==> config.mk <==
export PLATFORM = ihp-sg13g2
export DESIGN_NAME = clk_div_prog
export DESIGN_NICKNAME = d
export VERILOG_FILES = /design/src/rtl/clk_div_prog.sv
export SDC_FILE = /design/constraint.sdc
export NUM_CORES = 1
export LEC_CHECK = 0
export ABC_CLOCK_PERIOD_IN_PS = 2400
export BUFFER_PORTS_ARGS = -buffer_cell sg13g2_buf_1
export CAP_MARGIN = 20
export CORE_ASPECT_RATIO = 1.1
export CORE_MARGIN = 18
export CORE_UTILIZATION = 61
export CTS_CLUSTER_DIAMETER = 200
export DETAILED_ROUTE_END_ITERATION = 10
export PLACE_DENSITY = 0.83
export SKIP_LAST_GASP = 1
export SLEW_MARGIN = 20
export SYNTH_ARGS = -nofsm -noshare
export SYNTH_HDL_FRONTEND = slang
export SYNTH_SLANG_ARGS = --single-unit
==> constraint.sdc <==
create_clock -name clk -period 2.4 [get_ports clk]
set_clock_uncertainty 0.1 [all_clocks]
set_input_delay 0.24 -clock clk [delete_from_list [all_inputs] [get_ports clk]]
set_output_delay 0.24 -clock clk [all_outputs]
set_load 0.005 [all_outputs]
==> src/rtl/clk_div_prog.sv <==
// clk_div_prog: runtime-programmable integer clock divider (N >= 2).
// Produces a registered divided clock and a one-cycle period-start strobe,
// with count enable, synchronous restart and divisor reload at boundaries.
//
// Ports:
//   clk       in   system clock, rising edge
//   rst_n     in   asynchronous active-low reset
//   en        in   count enable; low freezes the divider
//   restart   in   synchronous restart of the current period
//   div_load  in   one-cycle request to load div_in
//   div_in    in   requested divisor N (WIDTH bits)
//   clk_out   out  divided clock, high ceil(N/2) / low floor(N/2) cycles
//   tick      out  one-cycle pulse on each period start
//   div_cur   out  divisor currently in effect
//   div_pend  out  a loaded divisor waits for the next boundary
//   div_err   out  one-cycle pulse; last div_load was rejected (N < 2)
module clk_div_prog #(
  parameter int unsigned WIDTH       = 16,
  parameter int unsigned DEFAULT_DIV = 100
) (
  input  logic             clk,
  input  logic             rst_n,
  input  logic             en,
  input  logic             restart,
  input  logic             div_load,
  input  logic [WIDTH-1:0] div_in,
  output logic             clk_out,
  output logic             tick,
  output logic [WIDTH-1:0] div_cur,
  output logic             div_pend,
  output logic             div_err
);

  // Extra bit keeps (cur_div + 1) and (cnt + 1) exact at N = 2^WIDTH-1.
  localparam int unsigned WX = WIDTH + 1;
  localparam logic [WIDTH-1:0] DIV_RST = WIDTH'(DEFAULT_DIV);

  logic [WIDTH-1:0] cnt_q,      cnt_d;
  logic [WIDTH-1:0] cur_div_q,  cur_div_d;
  logic [WIDTH-1:0] pend_div_q, pend_div_d;
  logic             div_pend_q, div_pend_d;
  logic             running_q,  running_d;
  logic             clk_out_q,  clk_out_d;
  logic             tick_q,     tick_d;
  logic             div_err_q,  div_err_d;

  logic [WX-1:0]    hi;
  logic [WX-1:0]    cnt_inc;
  logic             at_end;

  // State register
  always_ff @(posedge clk or negedge rst_n) begin
    if (!rst_n) begin
      cnt_q      <= '0;
      cur_div_q  <= DIV_RST;
      pend_div_q <= '0;
      div_pend_q <= 1'b0;
      running_q  <= 1'b0;
      clk_out_q  <= 1'b0;
      tick_q     <= 1'b0;
      div_err_q  <= 1'b0;
    end else begin
      cnt_q      <= cnt_d;
      cur_div_q  <= cur_div_d;
      pend_div_q <= pend_div_d;
      div_pend_q <= div_pend_d;
      running_q  <= running_d;
      clk_out_q  <= clk_out_d;
      tick_q     <= tick_d;
      div_err_q  <= div_err_d;
    end
  end

  // Next-state: restart > period start > count; divisor load handled last
  // so a load coinciding with a period start stays pending (set wins).
  always_comb begin
    cnt_d      = cnt_q;
    cur_div_d  = cur_div_q;
    pend_div_d = pend_div_q;
    div_pend_d = div_pend_q;
    running_d  = running_q;
    clk_out_d  = clk_out_q;
    tick_d     = 1'b0;
    div_err_d  = 1'b0;

    hi      = (WX'(cur_div_q) + WX'(1)) >> 1;
    cnt_inc = WX'(cnt_q) + WX'(1);
    at_end  = (cnt_q == (cur_div_q - WIDTH'(1)));

    if (restart) begin
      running_d = 1'b0;
      cnt_d     = '0;
      clk_out_d = 1'b0;
    end else if (en) begin
      if (!running_q || at_end) begin
        if (div_pend_q) begin
          cur_div_d  = pend_div_q;
          div_pend_d = 1'b0;
        end
        cnt_d     = '0;
        clk_out_d = 1'b1;
        tick_d    = 1'b1;
        running_d = 1'b1;
      end else begin
        cnt_d     = cnt_q + WIDTH'(1);
        clk_out_d = (cnt_inc < hi);
      end
    end

    if (div_load) begin
      if (div_in >= WIDTH'(2)) begin
        pend_div_d = div_in;
        div_pend_d = 1'b1;
      end else begin
        div_err_d  = 1'b1;
      end
    end
  end

  assign clk_out  = clk_out_q;
  assign tick     = tick_q;
  assign div_cur  = cur_div_q;
  assign div_pend = div_pend_q;
  assign div_err  = div_err_q;

endmodule

After elaboration in Yosys (flattened, before gate mapping)
Index checks and enable logic that the tools add are counted.
{ "totals": {"elab_cells": 42, "out_inout_bits": 20, "n_memories": 0, "ram_bits": 0, "in_bits": 21, "latchBits": 0, "regBits": 53, "rom_bits": 0} }
{ "op_classes": {"bitwise": 1, "eq_ne": 1, "div": 0, "addsub": 4, "magnitude_cmp": 2, "multipliers": 0, "muxes": 19, "shifts": 0, "reduce_logical": 7} }
{ "ops": {"columns": ["cell", "count"], "rows": [
  ["$mux W16", 3],
  ["$add A16 B1 Y17 const B", 2],
  ["$lt A17 B16 Y1", 1],
  ["$add A16 B1 Y16 const B", 1],
  ["$eq A16 B16 Y1", 1],
  ["$ge A16 B2 Y1 const B", 1],
  ["$mux W1", 16],
  ["$sub A16 B1 Y16 const B", 1],
  ["$reduce_and A2 Y1", 2],
  ["$reduce_and A4 Y1", 1],
  ["$reduce_bool A2 Y1", 2],
  ["$logic_not A1 Y1", 1],
  ["$logic_or A1 B1 Y1", 1],
  ["$not A1 Y1", 1]
]} }

Logic depth before layout (Yosys ltp)
{ "depth": {"ltp_word": 8, "mapped_depth": 13, "depth_no_buf": 8} }

Worst setup path before layout
Ideal clock, no wire load.
{ "synth_timing": {"path_kind": "reg-to-reg", "from": "register cur_div_q[0], in the netlist div_cur[0]", "to": "register cur_div_q[7], in the netlist div_cur[7]", "setup_time_ns": 0.119, "t_arrival_ns": 1.846, "stages_incl_launch_ff": 14, "path_slack_ns": 0.334, "synth_period_minus_slack_ns": 2.066, "path_buffers": 5, "required_ns": 2.181, "path_cell_list": "dfrbpq_1 -> buf_8 -> or2_1 -> buf_2 -> nor4_2 -> nand4_1 -> mux2_1 -> nand4_1 -> o21ai_1 -> buf_2 -> nand3_1 -> buf_4 -> buf_8 -> mux2_1"} }
{ "synth_between": {"elab_chain_len": 4} }
{ "synth_rtl": {"columns": ["item", "line_no", "source"], "rows": [
  ["from (decl)", "39", "logic [WIDTH-1:0] cur_div_q, cur_div_d;"],
  ["from (signal assigned)", "64", "cur_div_q <= cur_div_d;"],
  ["$sub A16 B1 Y16", "88", "at_end = (cnt_q == (cur_div_q - WIDTH'(1)));"],
  ["$eq A16 B16 Y1", "88", null],
  ["$logic_or A1 B1 Y1", "95", "if (!running_q || at_end) begin"],
  ["$reduce_and A4 Y1 (no line)", null, null]
]} }
Every way passes these cells.
A chain may end at the register's enable or synchronous reset.

Final worst setup path
{ "layout_timing": {"from": "register cur_div_q[5], in the netlist div_cur[5]", "to": "register cur_div_q[1], in the netlist div_cur[1]"} }
The elaborated chain is that of the path after synthesis.

==> impl_summary.md <==
Status
The flow ran to the end, and the final reports show no timing, DRC or antenna violations.

Timing
The final hold violation count came to 0. Derived from the worst setup path, the maximum achievable clock frequency is 457 MHz. The max-fanout violation count is 0. The final number of max-transition violations came to 0.

The worst-margin pin slew is 0.491 ns. The final setup TNS is 0 ns. The ratio of final minimum period to clock period is 0.912. The worst path meets setup with 0.212 ns of slack. Setup repair after global routing left no endpoint under its margin. The worst hold margin is 0.0848 ns.

The worst path in the final design needs a cycle of 2.19 ns, including I/O delays and setup. The worst pin sits at a relative slew slack of 0.804. The final setup violation count is 0.

Hold path
The end of the worst hold path is pend_div_q[6]. The path class of the tightest hold or removal check is primary input to register. The worst hold path begins at div_in[6].

Along the worst hold path, the cell count comes to 3.

Synth
The mean instance size in the synthesized netlist is 14.5 sq um. Sorting the synthesized cells by how often they occur yields 53 x sg13g2_dfrbpq_1, 41 x sg13g2_buf_1, 36 x sg13g2_a21oi_1, 36 x sg13g2_mux2_1, 31 x sg13g2_nand4_1. The post-synthesis sequential area ratio is 0.354. Yosys attributes the largest share of cell area to sg13g2_dfrbpq_1 35%, sg13g2_mux2_1 8.9%, sg13g2_nand4_1 4.6%. The cell count after synthesis came out at 507. The number of nets handed over by synthesis was 528.

Of the total synthesized cell area, the portion taken by AND, OR, NAND and NOR gates is 0.274. The post-synthesis xor/xnor area fraction is 0.0593. The synthesized netlist occupies a cell area of 7340 sq um.

Of the post-synthesis cell area, the dominant cell type holds 0.354. Yosys instantiated no cell more often than sg13g2_dfrbpq_1. In this run, distinct cell masters in the synthesized netlist total 30. The fraction of the mapped netlist area in compound gates is 0.142. For this run, the number of Yosys warnings is 1. For this run, the leading register cell type out of synthesis is sg13g2_dfrbpq_1. After synthesis, the share of cell area in mux cells is 0.0890. Of all cell types, the one taking the most synthesized area is sg13g2_dfrbpq_1. The main combinational cell family by area after synthesis is simple AND/OR/NAND/NOR gates. Counting flops and latches in the post-synthesis netlist gives 53.

Setup path
The worst register-to-register path has a setup slack of 0.21 ns. The worst setup path is launched from a register. The category of the critical setup timing path is register to register. The worst register-to-register path ends at div_cur[1].

The launch instance of the worst register-to-register path is div_cur[5]. STA puts the critical path data arrival time at 2.20 ns. The endpoint type of the worst setup path is a register. The required time of the worst setup path is 2.41 ns. Measured in cells, the most critical reg-to-reg path has a length of 9. In this run the worst path has a maximum fanout of 8.

Global route
For this run, the total global-route usage over all layers was measured as 0.0958. The residual overflow from global routing is 0. The number of global-route vias before repair is 3745. The largest net degree at the start of global routing is 9. The global-route wire length before repair is 23100 um. The number of antenna violations at the first check in global routing came to 0.

Power and ir drop
The worst-case IR drop observed on VDD is 3.65 mV. Power comes to 2.27 mW. In this run the static leakage power is 291 nW. The power density of the placed cells is 294 nW/um^2.

Floorplan
The height of the chip is 151 um. The number of core rows is 30. The floorplan step set the die width to 141 um.

The number of tapcells is 0. The initial utilization of the core area, before any placement, comes to 0.622. The floorplan step defined a die boundary enclosing 21200 sq um. During I/O placement, the number of pins put on the boundary was 41.

In this run the standard cell core region covers 11800 sq um.

Routing
The detail-routed via count per cell is 7.09. The number of search-and-repair iterations in the first detailed-routing pass is 4. Detailed routing inserted a total of 3977 vias. The residual antenna-violating net count after detailed routing is 0. For this block, the initial DRC count from the detailed router was 268. After detailed routing, the number of remaining DRC violations is 0. The post-detailed-routing wire length is 14500 um.

After detailed routing, the average wire length per cell comes to 25.8 um.

Clock network
TritonCTS built the clock tree. The total clock buffers created by CTS is 9. The clock network latency to the later pin of the worst-skew pair is 0.23 ns. The post-cts repair resize count is 0. The maximum clock insertion buffer count is 2. The buffer type at the clock tree root is sg13g2_buf_4. The H-tree was split into 3 levels. The number of post-CTS setup repair buffers is 0. The number of buffers inserted by hold repair at cts is 0.

The clock edge transition at the registers on the reported setup and hold paths is 0.05 ns. The total number of clock tree sinks is 53.

Placement
The count of buffers added on input and output ports is 40. The final weighted congestion of routability-driven global placement is 0.535. Before CTS, the worst setup slack after placement is 0.287 ns. After legalization and detailed placement, the total HPWL measured 11600 um.

Layout
In the final layout, the share of cells above drive strength 1 is 0.0214. The total inserted antenna cells is 0. The core occupancy in the finished layout is 0.653. The net count of the finished layout is 581.

The area growth from synthesis to layout is 5.11%.

Flow run
Across the run, the number of max-cap violations was 0.
## worst max-delay path: stages, from the launching register on
cell and delay [ns]:
sg13g2_dfrbpq_1 0.26, sg13g2_nand2b_1 0.14, sg13g2_nor3_1 0.23, sg13g2_mux2_1 0.22
sg13g2_a221oi_1 0.23, sg13g2_nand4_1 0.19, sg13g2_o21ai_1 0.17, sg13g2_nand3_1 0.13
sg13g2_buf_1 0.20, sg13g2_mux2_1 0.19
## cells by family after synthesis
logic type,after synthesis
XOR/XNOR,30
AO/OA/AOI/OAI,99
multiplexers,36
buffers and inverters,80
flip-flops,53
AND/OR/NAND/NOR,209
## registers in the layout (all words and copies together), names as in the netlist
signal,cells
running_q,1
clk_out,1
div_err,1
div_cur,16
div_pend,1
pend_div_q,16
cnt_q,16
tick,1
## layout by cell type, fill, tap and decap left out
master / netlist / routed
sg13g2_buf_1: 41 / 92
sg13g2_dfrbpq_1: 53 / 53
sg13g2_mux2_1: 36 / 36
sg13g2_a21oi_1: 36 / 36
sg13g2_inv_1: 30 / 33
sg13g2_nand4_1: 31 / 31
sg13g2_nand2_1: 26 / 26
sg13g2_nor2_1: 26 / 26
sg13g2_o21ai_1: 24 / 24
sg13g2_nand3_1: 23 / 23
sg13g2_xnor2_1: 22 / 22
sg13g2_nor3_1: 18 / 18
sg13g2_nand2b_1: 16 / 16
sg13g2_nor4_1: 15 / 15
sg13g2_a221oi_1: 14 / 14
sg13g2_a21o_1: 14 / 14
sg13g2_and2_1: 13 / 13
sg13g2_a22oi_1: 11 / 11
sg13g2_nor2b_1: 10 / 10
sg13g2_buf_4: 3 / 9
sg13g2_xor2_1: 8 / 8
sg13g2_or2_1: 7 / 7
sg13g2_or3_1: 7 / 7
sg13g2_nand3b_1: 5 / 5
sg13g2_or4_1: 4 / 4
sg13g2_nor4_2: 3 / 3
sg13g2_and3_1: 3 / 3
sg13g2_and4_1: 2 / 2
## through the flow
step	std cells	area (sq um)
after floorplan	507	7340
after global placement	549	7570
after detailed placement	549	7570
after CTS	561	7720
after global routing	561	7720
final	561	7720
## worst max path at each step
stage	cells past startpoint	startpoint	endpoint	slack, ns
after floorplan	13	div_cur[0]	div_cur[7]	0.33
after global placement	10	div_cur[5]	cnt_q[9]	0.38
after detailed placement	10	div_cur[5]	cnt_q[9]	0.29
after CTS	10	div_cur[5]	div_cur[1]	0.25
after global routing	10	div_cur[5]	div_cur[1]	0.08
final	9	div_cur[5]	div_cur[1]	0.21
## routing by layer
metal / GRT usage / wire length (um)
Metal5: 0 / 70
Metal2: 0.261 / 7410
Metal3: 0.135 / 5910
Metal4: 0.00477 / 1090
## power by group
| part | switching (mW) | internal (mW) |
|---|---|---|
| combinational | 0.331 | 0.247 |
| clock | 0.183 | 0.142 |
| sequential | 0.0639 | 1.30 |
| total | 0.578 | 1.69 |
## final cells by class
cell class | instances | area (sq um)
multi-input cells | 374 | 4140
clock buffers | 9 | 131
clock inverters | 3 | 16.3
flip-flops and latches | 53 | 2600
repair buffers | 92 | 668
inverters | 30 | 163
fillers | 600 | 4090
Note: power is estimated with default switching activity, not from simulation.
